==> src/rtl/display_arbiter_if.sv <==
// Bus between the two message requesters and the HEX display arbiter.
// The requester side (master) offers level requests plus 18-bit frames.
// The arbiter side (slave) returns grants, done pulses and the frame for the decoders.
interface display_arbiter_if;
  logic        req_a_i;
  logic [17:0] codes_a_i;
  logic        req_b_i;
  logic [17:0] codes_b_i;
  logic        grant_a_o;
  logic        grant_b_o;
  logic        done_a_o;
  logic        done_b_o;
  logic [17:0] codes_o;

  modport master (
    output req_a_i, codes_a_i, req_b_i, codes_b_i,
    input  grant_a_o, grant_b_o, done_a_o, done_b_o, codes_o
  );

  modport slave (
    input  req_a_i, codes_a_i, req_b_i, codes_b_i,
    output grant_a_o, grant_b_o, done_a_o, done_b_o, codes_o
  );
endinterface

==> src/rtl/display_arbiter.sv <==
// Round-robin time-sharing arbiter for the six HEX digits.
// A grant snapshots the winner's frame, holds it for HOLD_CYCLES cycles, and
// pulses done on the last cycle. At least one IDLE cycle separates grants.
module display_arbiter #(
  parameter int unsigned HOLD_CYCLES = 50_000_000
) (
  input  logic                clk_i,
  input  logic                reset_i,
  display_arbiter_if.slave    bus
);

  // The counter only ever holds values 0..HOLD_CYCLES-1, so it never wraps.
  localparam int unsigned   CW         = (HOLD_CYCLES > 1) ? $clog2(HOLD_CYCLES) : 1;
  localparam logic [CW-1:0] LOAD       = CW'(HOLD_CYCLES - 1);
  localparam logic [CW-1:0] ONE        = CW'(1);
  // With a one-cycle dwell the entry cycle is also the last cycle.
  localparam logic          FIRST_DONE = (HOLD_CYCLES == 1);

  typedef enum logic [1:0] {IDLE, SHOW_A, SHOW_B} state_t;

  state_t        state_q;
  logic          last_b_q;
  logic [CW-1:0] cnt_q;
  logic          grant_a_q;
  logic          grant_b_q;
  logic          done_a_q;
  logic          done_b_q;
  logic [17:0]   codes_q;

  logic          pick_a_d;
  logic          pick_b_d;

  // Tie-break: the requester that was not served last wins.
  always_comb begin
    pick_a_d = bus.req_a_i & (~bus.req_b_i | last_b_q);
    pick_b_d = bus.req_b_i & (~bus.req_a_i | ~last_b_q);
  end

  // Arbitration FSM with the dwell counter and all registered outputs.
  always_ff @(posedge clk_i) begin
    if (reset_i) begin
      state_q   <= IDLE;
      last_b_q  <= 1'b1;
      cnt_q     <= '0;
      grant_a_q <= 1'b0;
      grant_b_q <= 1'b0;
      done_a_q  <= 1'b0;
      done_b_q  <= 1'b0;
      codes_q   <= '0;
    end else begin
      done_a_q <= 1'b0;
      done_b_q <= 1'b0;
      case (state_q)
        IDLE: begin
          if (pick_a_d) begin
            state_q   <= SHOW_A;
            grant_a_q <= 1'b1;
            codes_q   <= bus.codes_a_i;
            cnt_q     <= LOAD;
            last_b_q  <= 1'b0;
            done_a_q  <= FIRST_DONE;
          end else if (pick_b_d) begin
            state_q   <= SHOW_B;
            grant_b_q <= 1'b1;
            codes_q   <= bus.codes_b_i;
            cnt_q     <= LOAD;
            last_b_q  <= 1'b1;
            done_b_q  <= FIRST_DONE;
          end
        end
        SHOW_A, SHOW_B: begin
          // Requests and incoming frames are ignored until the dwell expires.
          if (cnt_q == '0) begin
            state_q   <= IDLE;
            grant_a_q <= 1'b0;
            grant_b_q <= 1'b0;
            codes_q   <= '0;
          end else begin
            cnt_q <= cnt_q - ONE;
            if (cnt_q == ONE) begin
              done_a_q <= (state_q == SHOW_A);
              done_b_q <= (state_q == SHOW_B);
            end
          end
        end
        default: begin
          state_q   <= IDLE;
          grant_a_q <= 1'b0;
          grant_b_q <= 1'b0;
          codes_q   <= '0;
        end
      endcase
    end
  end

  assign bus.grant_a_o = grant_a_q;
  assign bus.grant_b_o = grant_b_q;
  assign bus.done_a_o  = done_a_q;
  assign bus.done_b_o  = done_b_q;
  assign bus.codes_o   = codes_q;

endmodule
==> src/flat_wrapper.sv <==
// flat-port wrapper written by rule: the top's interface ports become plain ports
module display_arbiter_flat 
#(
  parameter int unsigned HOLD_CYCLES = 50_000_000
)
  (clk_i, reset_i, bus_req_a_i, bus_codes_a_i, bus_req_b_i, bus_codes_b_i, bus_grant_a_o, bus_grant_b_o, bus_done_a_o, bus_done_b_o, bus_codes_o);
  display_arbiter_if bus_i ();
  input  logic clk_i;
  input  logic reset_i;
  input wire logic [$bits(bus_i.req_a_i)-1:0] bus_req_a_i;
  input wire logic [$bits(bus_i.codes_a_i)-1:0] bus_codes_a_i;
  input wire logic [$bits(bus_i.req_b_i)-1:0] bus_req_b_i;
  input wire logic [$bits(bus_i.codes_b_i)-1:0] bus_codes_b_i;
  output wire logic [$bits(bus_i.grant_a_o)-1:0] bus_grant_a_o;
  output wire logic [$bits(bus_i.grant_b_o)-1:0] bus_grant_b_o;
  output wire logic [$bits(bus_i.done_a_o)-1:0] bus_done_a_o;
  output wire logic [$bits(bus_i.done_b_o)-1:0] bus_done_b_o;
  output wire logic [$bits(bus_i.codes_o)-1:0] bus_codes_o;
  assign bus_i.req_a_i = bus_req_a_i;
  assign bus_i.codes_a_i = bus_codes_a_i;
  assign bus_i.req_b_i = bus_req_b_i;
  assign bus_i.codes_b_i = bus_codes_b_i;
  assign bus_grant_a_o = bus_i.grant_a_o;
  assign bus_grant_b_o = bus_i.grant_b_o;
  assign bus_done_a_o = bus_i.done_a_o;
  assign bus_done_b_o = bus_i.done_b_o;
  assign bus_codes_o = bus_i.codes_o;
  display_arbiter #(.HOLD_CYCLES(HOLD_CYCLES)) u_core (.clk_i(clk_i), .reset_i(reset_i), .bus(bus_i));
endmodule
==> config.mk <==
export PLATFORM = asap7
export DESIGN_NAME = display_arbiter_flat
export DESIGN_NICKNAME = d
export VERILOG_FILES = /design/src/rtl/display_arbiter_if.sv /design/src/rtl/display_arbiter.sv /design/src/flat_wrapper.sv
export SDC_FILE = /design/constraint.sdc
export NUM_CORES = 1
export LEC_CHECK = 0
export BUFFER_PORTS_ARGS = -buffer_cell BUFx2_ASAP7_75t_R
export CAP_MARGIN = 10
export CORE_MARGIN = 1.2
export CORE_UTILIZATION = 55
export CORNER = BC
export DETAILED_ROUTE_END_ITERATION = 6
export PLACE_DENSITY = 0.86
export SYNTH_ARGS = -nofsm -noshare
export SYNTH_HDL_FRONTEND = slang
export SYNTH_SLANG_ARGS = --single-unit
==> constraint.sdc <==
# times in ps, capacitances in fF
create_clock -name clk_i -period 310 [get_ports clk_i]
set_input_delay 46.5 -clock clk_i [delete_from_list [all_inputs] [get_ports clk_i]]
set_output_delay 46.5 -clock clk_i [all_outputs]
set_load 1 [all_outputs]
Yosys cells after proc, flatten, opt, wreduce, memory -nomap -nowiden
Cells that the tools add are included.
{"block": "word_totals", "ramBits": 0, "out_inout_bits": 22, "latchBits": 0, "register_bits": 51, "input_bits": 40, "word_cells": 57, "mem_count": 0, "romBits": 0}
{"block": "op_classes", "n_eq_ne": 9, "n_mux": 19, "n_shift": 0, "reduce_logical": 11, "n_lt_le_gt_ge": 0, "bitwise": 9, "div": 0, "n_addsub": 1, "multipliers": 0}
{"cell": "26-bit 2-to-1 mux", "n": 3}
{"cell": "18-bit 2-to-1 mux", "n": 3}
{"cell": "26-bit case mux with 2 select lines", "n": 1}
{"cell": "18-bit case mux with 2 select lines", "n": 1}
{"cell": "26-bit by 1-bit == test with 1-bit output (second input constant)", "n": 1}
{"cell": "26-bit logical NOT", "n": 1}
{"cell": "26-bit by 1-bit subtractor with 26-bit output (second input constant)", "n": 1}
{"cell": "2-bit 2-to-1 mux", "n": 3}
{"cell": "2-bit by 1-bit inequality test with 1-bit output (second input constant)", "n": 3}
{"cell": "2-bit AND reduction", "n": 3}
{"cell": "3-bit AND reduction", "n": 2}
{"cell": "1-bit 2-to-1 mux", "n": 5}
{"cell": "1-bit NOT", "n": 5}
{"cell": "2-bit inequality test (second input constant)", "n": 2}
{"cell": "1-bit case mux with 2 select lines", "n": 2}
{"cell": "2-bit case mux with 2 select lines", "n": 1}
{"cell": "2-bit nonzero test", "n": 2}
{"cell": "4-bit OR reduction", "n": 1}
{"cell": "3-bit by 1-bit inequality test with 1-bit output (second input constant)", "n": 1}
{"cell": "1-bit bitwise AND", "n": 2}
{"cell": "2-bit by 1-bit == test with 1-bit output (second input constant)", "n": 1}
{"cell": "2-bit == test (second input constant)", "n": 1}
{"cell": "2-bit logical NOT", "n": 1}
{"cell": "1-bit OR", "n": 2}
{"cell": "2-bit OR reduction", "n": 1}

Longest topological paths before layout
Gate-level depths: netlist of the first run.
{"block": "depth", "depth_word": 6, "ltp_mapped": 8}

Worst setup path before layout of the first run
Ideal clock, no wire load.
{"block": "synth_path", "path_type": "register to register", "startpoint": "register u_core.cnt_q[15]", "endpoint": "register u_core.cnt_q[19]", "arrival_time_ps": 203.5, "period_less_slack_ps": 218.9, "n_path_buf": 2, "setup_ps": 15.4, "path_slack_ps": 91.1, "stages_incl_launch_ff": 8, "t_required_ps": 294.6, "cell_sequence": "DFFHQNx1 -> AND4x2 -> AND4x2 -> AO21x2 -> BUFx6f -> BUFx12f -> OR4x1 -> AND4x2"}
{"block": "synth_between", "elab_chain_cells": 3}
{"element": "from (decl)", "line": "display_arbiter.sv:23", "text": "logic [CW-1:0] cnt_q;"}
{"element": "from (signal assigned)", "line": "display_arbiter.sv:79", "text": "cnt_q <= cnt_q - ONE;"}
{"element": "26-bit by 1-bit subtractor with 26-bit output / 26-bit logical NOT (equally long branches)", "line": "display_arbiter.sv:79, display_arbiter.sv:73"}
{"element": "26-bit 2-to-1 mux / 2-bit inequality test (equally long branches)"}
{"element": "26-bit case mux with 2 select lines / 3-bit AND reduction (equally long branches)"}
Several ways; a longest one is shown, not always the timed one. The select of a mux whose other input is x is not followed.
A chain may end at the register's enable or synchronous reset.

Final worst setup path of the first run
{"block": "layout_path", "startpoint": "register u_core.cnt_q[8]", "endpoint": "register u_core.codes_q[17], in the netlist u_core.bus.codes_o[17]"}
{"block": "layout_between", "elab_chain_cells": 3}
{"element": "26-bit logical NOT", "line": "display_arbiter.sv:73", "text": "if (cnt_q == '0) begin"}
{"element": "2-bit by 1-bit inequality test with 1-bit output (no source line)"}
{"element": "2-bit AND reduction (no source line)"}
{"element": "to (signal assigned)", "line": "display_arbiter.sv:58", "text": "codes_q <= bus.codes_a_i;"}
{"element": "to (signal assigned)", "line": "display_arbiter.sv:65", "text": "codes_q <= bus.codes_b_i;"}
{"element": "to (decl)", "line": "display_arbiter.sv:28", "text": "logic [17:0] codes_q;"}
No other way between the ends.

==> impl_table.tex, run 1 <==
\begin{tabular}{lr}
\hline
Metric & Value \\
\hline
\multicolumn{2}{l}{\textbf{Place}} \\
\quad Port Buffer Count & 61 \\
\quad Post-detail-place hpwl & a little under 700 microns \\
\quad RePlAce Congestion & around 0.56 \\
\quad Placed Cells incl. Taps & 457 \\
\quad Pre-CTS setup slack & roughly 56 ps \\
\multicolumn{2}{l}{\textbf{Power and ir drop}} \\
\quad Total leakage power & 0.0293 uW \\
\quad Largest vdd supply drop & between 4000 and 5000 uV \\
\quad Pwr per Cell Area & 19800 nW/um\^{}2 \\
\multicolumn{2}{l}{\textbf{Synth}} \\
\quad Yosys top cell by area & DFFHQNx1\_ASAP7\_75t\_R \\
\quad Post-synthesis net count & 385 \\
\quad Proportion of netlist area held by the largest area contributor & $\sim$33\% \\
\quad Avg Synthesized Cell Area & 0.131 sq um \\
\quad Yosys warnings & 1 \\
\quad Yosys cell types & 38 \\
\quad Synthesized flop and latch total & 51 \\
\quad Total standard cell area after synthesis & 45.2 sq um \\
\quad Sequential cell area fraction in the yosys report & 32.9\% \\
\quad Dominant cells by area after synthesis & DFFHQNx1\_ASAP7\_75t\_R (33\%), AOI211x1\_ASAP7\_75t\_R (9.3\%), AND3x1\_ASAP7\_75t\_R (7.5\%) \\
\quad Number of standard cells after synthesis & approximately 350 \\
\multicolumn{2}{l}{\textbf{Drt}} \\
\quad Per-cell via count in the routed design & 7.73 \\
\quad Routed wl M3 & 452 microns \\
\quad First-pass iteration count of the detailed router & 4 \\
\quad Total number of vias & approximately 3600 \\
\quad Residual antenna-violating net count after detailed routing & 0 \\
\quad Post-route M2 wirelength & around 330 microns \\
\quad Iteration-0 DRC Markers & 105 \\
\quad Wire length per cell & around 2.0 microns \\
\quad M4 wire length & 92 microns \\
\quad Number of remaining DRC errors & 0 \\
\quad Drt total wl & 942 microns \\
\multicolumn{2}{l}{\textbf{Floorplan}} \\
\quad Ports & between 60 and 70 \\
\quad Height of the chip & 11.5 microns \\
\quad X dimension of the die & 11.5 microns \\
\quad FP Rows & 33 \\
\quad Core area & around 80 sq um \\
\quad Die area & 132 sq um \\
\quad Initial standard-cell utilization of the core & 56.3\% \\
\multicolumn{2}{l}{\textbf{Worst setup path}} \\
\quad Crit-path slowest cell & DFFHQNx1\_ASAP7\_75t\_R \\
\quad Startpoint class of the critical path & flop \\
\quad Maximum cell stage delay along the critical path & 58 ps \\
\quad Sum of buffers and inverters on the critical path & 0 \\
\quad Worst reg-to-reg path cell count & 5 \\
\quad Kind of cell adding the most delay to the critical path & simple AND/OR/NAND/NOR gates \\
\quad Internal reg-to-reg setup slack & 52 ps \\
\quad Cell chain of the critical path & AND5x2, AND3x4, AO21x2, NAND2x2, AOI211x1 \\
\quad Category of the most critical setup path & reg -> reg \\
\quad Required time at the worst-slack endpoint & 350 ps \\
\quad Critical register-to-register path startpoint & u\_core.cnt\_q[8] \\
\quad FF-to-FF End & u\_core.bus.codes\_o[17] \\
\quad Maximum net fanout on the critical path & 26 \\
\quad Data arrival time of the worst path & 298 ps \\
\quad CP endpoint kind & flop \\
\multicolumn{2}{l}{\textbf{Global route}} \\
\quad Pin count of the biggest net entering global routing & 32 \\
\quad GRT Total Usage & 8.71\% \\
\quad Congestion Overflow GR & 0 \\
\quad Via count of the first global-routing pass & between 3000 and 4000 \\
\quad First-pass GRT wire length & 1560 microns \\
\multicolumn{2}{l}{\textbf{Worst hold path}} \\
\quad Hold Path Cell Cnt & 4 \\
\quad HP Class & in -> reg \\
\quad Origin of the worst min-delay path & bus\_codes\_a\_i[11] \\
\quad Worst hold endpoint & u\_core.bus.codes\_o[11] \\
\multicolumn{2}{l}{\textbf{Finish}} \\
\quad Proportion of layout cells with a drive suffix above 1 & a little under a third \\
\quad Area used by multi-input combinational logic & 26.2 sq um \\
\quad Most frequent standard cell in the layout excluding fill and tap cells & BUFx2\_ASAP7\_75t\_R \\
\quad NumNets Final & 438 \\
\quad Filler Cell Count & 400 \\
\quad Most used cells in the layout excluding fill and tap cells & BUFx2\_ASAP7\_75t\_R (66), DFFHQNx1\_ASAP7\_75t\_R (51), INVx1\_ASAP7\_75t\_R (46), AND3x1\_ASAP7\_75t\_R (39), AND4x1\_ASAP7\_75t\_R (26) \\
\quad Post-synthesis to final-layout area growth & 13.8\% \\
\quad Final cell utilization of the core & between 60\% and 70\% \\
\quad Post-route insts no fill & 465 \\
\quad FF/Latch Area & 14.9 sq um \\
\quad Antenna cell count & 0 \\
\multicolumn{2}{l}{\textbf{STA}} \\
\quad Post-route minimum period & 258 ps \\
\quad Setup slack of the critical path after layout & 51.9 ps \\
\quad Final worst-path cycle share & between 80 and 90\% \\
\quad Slew of the pin with the lowest slew margin & 117 ps \\
\quad Count of final hold-check violations & 0 \\
\quad Worst setup skew after layout & 5.45 ps \\
\quad Remaining max-slew budget at the tightest pin & 63.4\% \\
\quad Final-report max-slew violation count & 0 \\
\quad Maximum frequency from static timing analysis & 3870 MHz \\
\quad Setup repair after global routing missed its margin & no \\
\quad Final-layout setup total negative slack & 0 ps \\
\quad Number of setup violations in the final report & 0 \\
\quad Worst slack on hold paths & between 20 and 30 ps \\
\multicolumn{2}{l}{\textbf{CTS}} \\
\quad Clock transition at the registers of the reported paths & 40 ps \\
\quad Total of hold buffers inserted after clock tree synthesis & 0 \\
\quad Post-CTS Resized & 0 \\
\quad Sinks on Clock Net & 51 \\
\quad Latest clock arrival within the worst-skew pair & 45 ps \\
\quad TritonCTS clock tree & done \\
\quad Number of setup buffers added after CTS & 0 \\
\quad Clock H-tree levels & 2 \\
\quad Root Buffer & BUFx2\_ASAP7\_75t\_R \\
\quad Clock buffer depth & 2 \\
\quad Num CTS Buffers & 5 \\
\multicolumn{2}{l}{\textbf{Status}} \\
\quad Run status & finished, final reports clean \\
\multicolumn{2}{l}{\textbf{Job}} \\
\quad Max-capacitance violation count & 0 \\
\hline
\end{tabular}
Yosys cell counts, drive strengths merged:
cell type  instances
NOR3               2
OR4                2
OR3               20
AOI221             1
OA22               1
OR2                2
AND4              30
AOI22             19
NAND2             15
OA211              5
AO21               6
AOI211            24
AOI21              7
OAI21              2
OA31               2
XOR2               1
AND3              40
NAND3              5
AND2              11
NOR2               4
INV               46
XNOR2              1
AO32               2
OR5                2
DFFHQN            51
OAI22              1
BUF               22
AND5               8
OA21              13
per-stage QoR:
step	instance area (sq um)	power (uW)
after floorplan	45.2	801
after detailed placement	50.3	862
final	51.5	1020
after global placement	50.0	851
after global routing	51.5	1050
after CTS	51.5	1020
logic make-up (layout without fill, tap and decap cells):
| family | after synthesis | count (layout) | share of synthesized area, % |
|---|---|---|---|
| AO/OA/AOI/OAI | 83 | 83 | 25.7 |
| AND/OR/NAND/NOR | 141 | 141 | 31.5 |
| XOR/XNOR | 2 | 2 | 0.709 |
| flip-flops | 51 | 51 | 32.9 |
| buffers and inverters | 68 | 122 | 9.19 |
worst min-delay path: stages:
cell and delay [ps]:
BUFx2_ASAP7_75t_R 11, AOI22x1_ASAP7_75t_R 7, AND3x1_ASAP7_75t_R 18, AOI211x1_ASAP7_75t_R 8
worst max path at each step:
stage	startpoint	end	slack (ps)	cells after the start
floorplan	u_core.cnt_q[15]	u_core.cnt_q[19]	91	7
global placement	u_core.cnt_q[1]	u_core.bus.codes_o[11]	61	5
detailed placement	u_core.cnt_q[1]	u_core.bus.codes_o[12]	56	5
CTS	u_core.cnt_q[8]	u_core.bus.codes_o[7]	56	5
global route	u_core.cnt_q[8]	u_core.bus.codes_o[15]	42	5
finish	u_core.cnt_q[8]	u_core.bus.codes_o[17]	52	5
power by group:
part | total [uW] | switching, uW | internal [uW]
sequential | 401 | 64.5 | 336
clock | 161 | 89.6 | 71.0
combinational | 456 | 249 | 207
registers in the layout, summed over array words and instances, names as in the netlist:
| signal | flops |
|---|---|
| u_core.bus.codes_o | 18 |
| u_core.cnt_q | 26 |
| u_core.bus.done_b_o | 1 |
| u_core.last_b_q | 1 |
| u_core.state_q | 2 |
| u_core.bus.done_a_o | 1 |
| u_core.bus.grant_b_o | 1 |
| u_core.bus.grant_a_o | 1 |
metal layers:
metal	up-vias	track usage (%)
M1	1374	-
M2	1883	19.4
M3	275	17.0
M4	58	2.06
M5	3	3.92
M6	0	0
M7	-	0
cell type report:
type	instances	area share, %
well taps	66	3.74
clock buffers	6	1.56
repair buffers	68	10.2
flip-flops and latches	51	28.9
inverters	46	3.91
multi-input cells	226	50.9
clock inverters	2	0.765
No activity file was read; power rests on OpenSTA's default activity.
==> run 2, diff against run 1 <==
Settings changed: CORE_UTILIZATION 55 to 51, PLACE_DENSITY 0.86 to 0.84.
Clock period 310 ps to 230 ps, I/O delays scaled along.
==> impl_table.tex, run 2 (synthesized netlist as in run 1, its figures left out) <==
\begin{tabular}{lr}
\hline
Metric & Value \\
\hline
\multicolumn{2}{l}{\textbf{Finish}} \\
\quad Largest register FFs & 26 \\
\quad Filler Cell Count & around 430 \\
\quad Top register by number of flip-flops & u\_core.cnt\_q \\
\quad NumNets Final & around 470 \\
\quad Proportion of layout cells with a drive suffix above 1 & 34.6\% \\
\quad Most frequent standard cell in the layout excluding fill and tap cells & BUFx2\_ASAP7\_75t\_R \\
\quad Final cell utilization of the core & 62.2\% \\
\quad Most used cells in the layout excluding fill and tap cells & BUFx2\_ASAP7\_75t\_R (66), DFFHQNx1\_ASAP7\_75t\_R (51), INVx1\_ASAP7\_75t\_R (46), AND3x1\_ASAP7\_75t\_R (39), BUFx3\_ASAP7\_75t\_R (31) \\
\quad Area of all placed cells without fillers & 53.4 sq um \\
\quad Antenna cell count & 0 \\
\quad Post-synthesis to final-layout area growth & 18.0\% \\
\quad Post-route insts no fill & 493 \\
\multicolumn{2}{l}{\textbf{Worst setup path}} \\
\quad Crit-path slowest cell & DFFHQNx1\_ASAP7\_75t\_R \\
\quad Kind of cell adding the most delay to the critical path & simple AND/OR/NAND/NOR gates \\
\quad FF-to-FF End & u\_core.bus.codes\_o[11] \\
\quad Internal reg-to-reg setup slack & 14 ps \\
\quad Sum of buffers and inverters on the critical path & 1 \\
\quad Required time at the worst-slack endpoint & 260 ps \\
\quad Data arrival time of the worst path & 246 ps \\
\quad Critical Path Start & u\_core.cnt\_q[10] \\
\quad Cell chain of the critical path & AND5x2, AND3x4, AO21x2, BUFx6f, AND3x1, AOI211x1 \\
\quad CP endpoint kind & flop \\
\quad Maximum cell stage delay along the critical path & 51 ps \\
\quad Startpoint class of the critical path & flop \\
\quad Worst reg-to-reg path cell count & 6 \\
\quad Maximum net fanout on the critical path & 20 \\
\quad Critical register-to-register path startpoint & u\_core.cnt\_q[10] \\
\quad Category of the most critical setup path & reg -> reg \\
\multicolumn{2}{l}{\textbf{Place}} \\
\quad RePlAce Congestion & roughly 0.56 \\
\quad Pre-CTS setup slack & 0.622 ps \\
\quad Total cell area at the placement stage & 52.5 sq um \\
\quad Port Buffer Count & 61 \\
\quad Post-detail-place hpwl & 724 microns \\
\quad Placed Cells incl. Taps & 485 \\
\multicolumn{2}{l}{\textbf{Drt}} \\
\quad First-pass iteration count of the detailed router & 4 \\
\quad Number of remaining DRC errors & 0 \\
\quad Routed wl M3 & 481 microns \\
\quad Residual antenna-violating net count after detailed routing & 0 \\
\quad Post-route M2 wirelength & 331 microns \\
\quad Iteration-0 DRC Markers & about 90 \\
\quad Total number of vias & 3639 \\
\quad Per-cell via count in the routed design & roughly 7.4 \\
\quad Drt total wl & between 900 and 1000 microns \\
\quad M4 wire length & around 76 microns \\
\quad Wire length per cell & around 1.9 microns \\
\multicolumn{2}{l}{\textbf{Worst hold path}} \\
\quad Hold Path Cell Cnt & 4 \\
\quad HP Class & in -> reg \\
\quad Worst hold endpoint & u\_core.bus.codes\_o[17] \\
\quad Origin of the worst min-delay path & bus\_codes\_a\_i[17] \\
\multicolumn{2}{l}{\textbf{CTS}} \\
\quad Number of setup buffers added after CTS & 0 \\
\quad Latest clock arrival within the worst-skew pair & 42 ps \\
\quad Clock transition at the registers of the reported paths & 32 ps \\
\quad Num CTS Buffers & 5 \\
\quad Post-CTS Resized & 0 \\
\quad TritonCTS clock tree & done \\
\quad Sinks on Clock Net & 51 \\
\quad Total of hold buffers inserted after clock tree synthesis & 0 \\
\quad Root Buffer & BUFx2\_ASAP7\_75t\_R \\
\quad Clock buffer depth & 2 \\
\quad Clock H-tree levels & 2 \\
\multicolumn{2}{l}{\textbf{STA}} \\
\quad Post-route minimum period & 216 ps \\
\quad Maximum frequency from static timing analysis & 4630 MHz \\
\quad Final-report max-slew violation count & 0 \\
\quad Final-layout setup total negative slack & 0 ps \\
\quad Worst setup skew after layout & 4.31 ps \\
\quad Count of final hold-check violations & 0 \\
\quad Remaining max-slew budget at the tightest pin & 71.8\% \\
\quad Number of setup violations in the final report & 0 \\
\quad Setup repair after global routing missed its margin & no \\
\quad Final worst-path cycle share & 93.9\% \\
\quad Slew of the pin with the lowest slew margin & roughly 90 ps \\
\quad Setup slack of the critical path after layout & roughly 14 ps \\
\multicolumn{2}{l}{\textbf{Global route}} \\
\quad First-pass GRT wire length & approximately 1500 microns \\
\quad Via count of the first global-routing pass & 3541 \\
\quad Congestion Overflow GR & 0 \\
\quad Pin count of the biggest net entering global routing & 32 \\
\quad GRT Total Usage & 8.32\% \\
\multicolumn{2}{l}{\textbf{Floorplan}} \\
\quad Core area & 85.8 sq um \\
\quad Height of the chip & 11.8 microns \\
\quad Die area & 140 sq um \\
\quad Ports & 62 \\
\quad FP Rows & 34 \\
\quad Initial standard-cell utilization of the core & 52.7\% \\
\quad X dimension of the die & 11.8 microns \\
\multicolumn{2}{l}{\textbf{Status}} \\
\quad Run status & finished, final reports clean \\
\multicolumn{2}{l}{\textbf{Job}} \\
\quad Max-capacitance violation count & 0 \\
\multicolumn{2}{l}{\textbf{Power and ir drop}} \\
\quad Largest vdd supply drop & 6250 uV \\
\quad Total leakage power & 0.0316 uW \\
\quad Pwr per Cell Area & 25900 nW/um\^{}2 \\
\hline
\end{tabular}
[run 2: changes by cell type in the layout (fill, tap and decap cells not counted), sizes merged]
cell	change
CKINVDC	-1
BUF	+28
INV	-1
[run 2: per-stage QoR]
step | total power, uW | hold slack [ps]
6_report | 1380 | 22.5
5_1_grt | 1430 | 20.6
4_1_cts | 1380 | 22.5
3_5_place_dp | 1210 | 36.9
3_3_place_gp | 1200 | 36.5
2_1_floorplan | 1080 | 35.2
[run 2: worst max-delay path by stage]
stage / end / cells after the start
after floorplan: u_core.cnt_q[19] / 7
after global placement: u_core.bus.codes_o[13] / 5
after detailed placement: u_core.bus.codes_o[15] / 5
after CTS: u_core.bus.codes_o[15] / 5
after global routing: u_core.bus.codes_o[10] / 6
final: u_core.bus.codes_o[11] / 6
[run 2: report_power, final]
group / internal, uW / switching, uW
sequential: 452 / 51.5
clock: 69.8 / 103
combinational: 324 / 384
total: 846 / 538
[run 2: layout make-up]
class | instances | area [sq um] | area share [%]
flip-flops and latches | 51 | 14.9 | 27.9
well taps | 68 | 1.98 | 3.71
multi-input cells | 226 | 26.2 | 49.1
clock buffers | 7 | 0.714 | 1.34
repair buffers | 95 | 7.60 | 14.2
inverters | 46 | 2.01 | 3.77
[run 2: routing by layer]
metal | track usage (%) | share of wire [%] | up-vias
M7 | 0 | 0 | -
M6 | 0 | 0 | 0
M5 | 3.02 | 6.9 | 0
M4 | 1.65 | 7.9 | 63
M3 | 17.9 | 50 | 255
M2 | 17.8 | 35 | 1894
M1 | - | - | 1427
[run 2: worst min-delay path: cells and delay by family]
kind | cells | cell delay, ps
buffers and inverters | 1 | 11
AOI/OAI and AO/OA | 2 | 14
and+or+nand+nor | 1 | 18
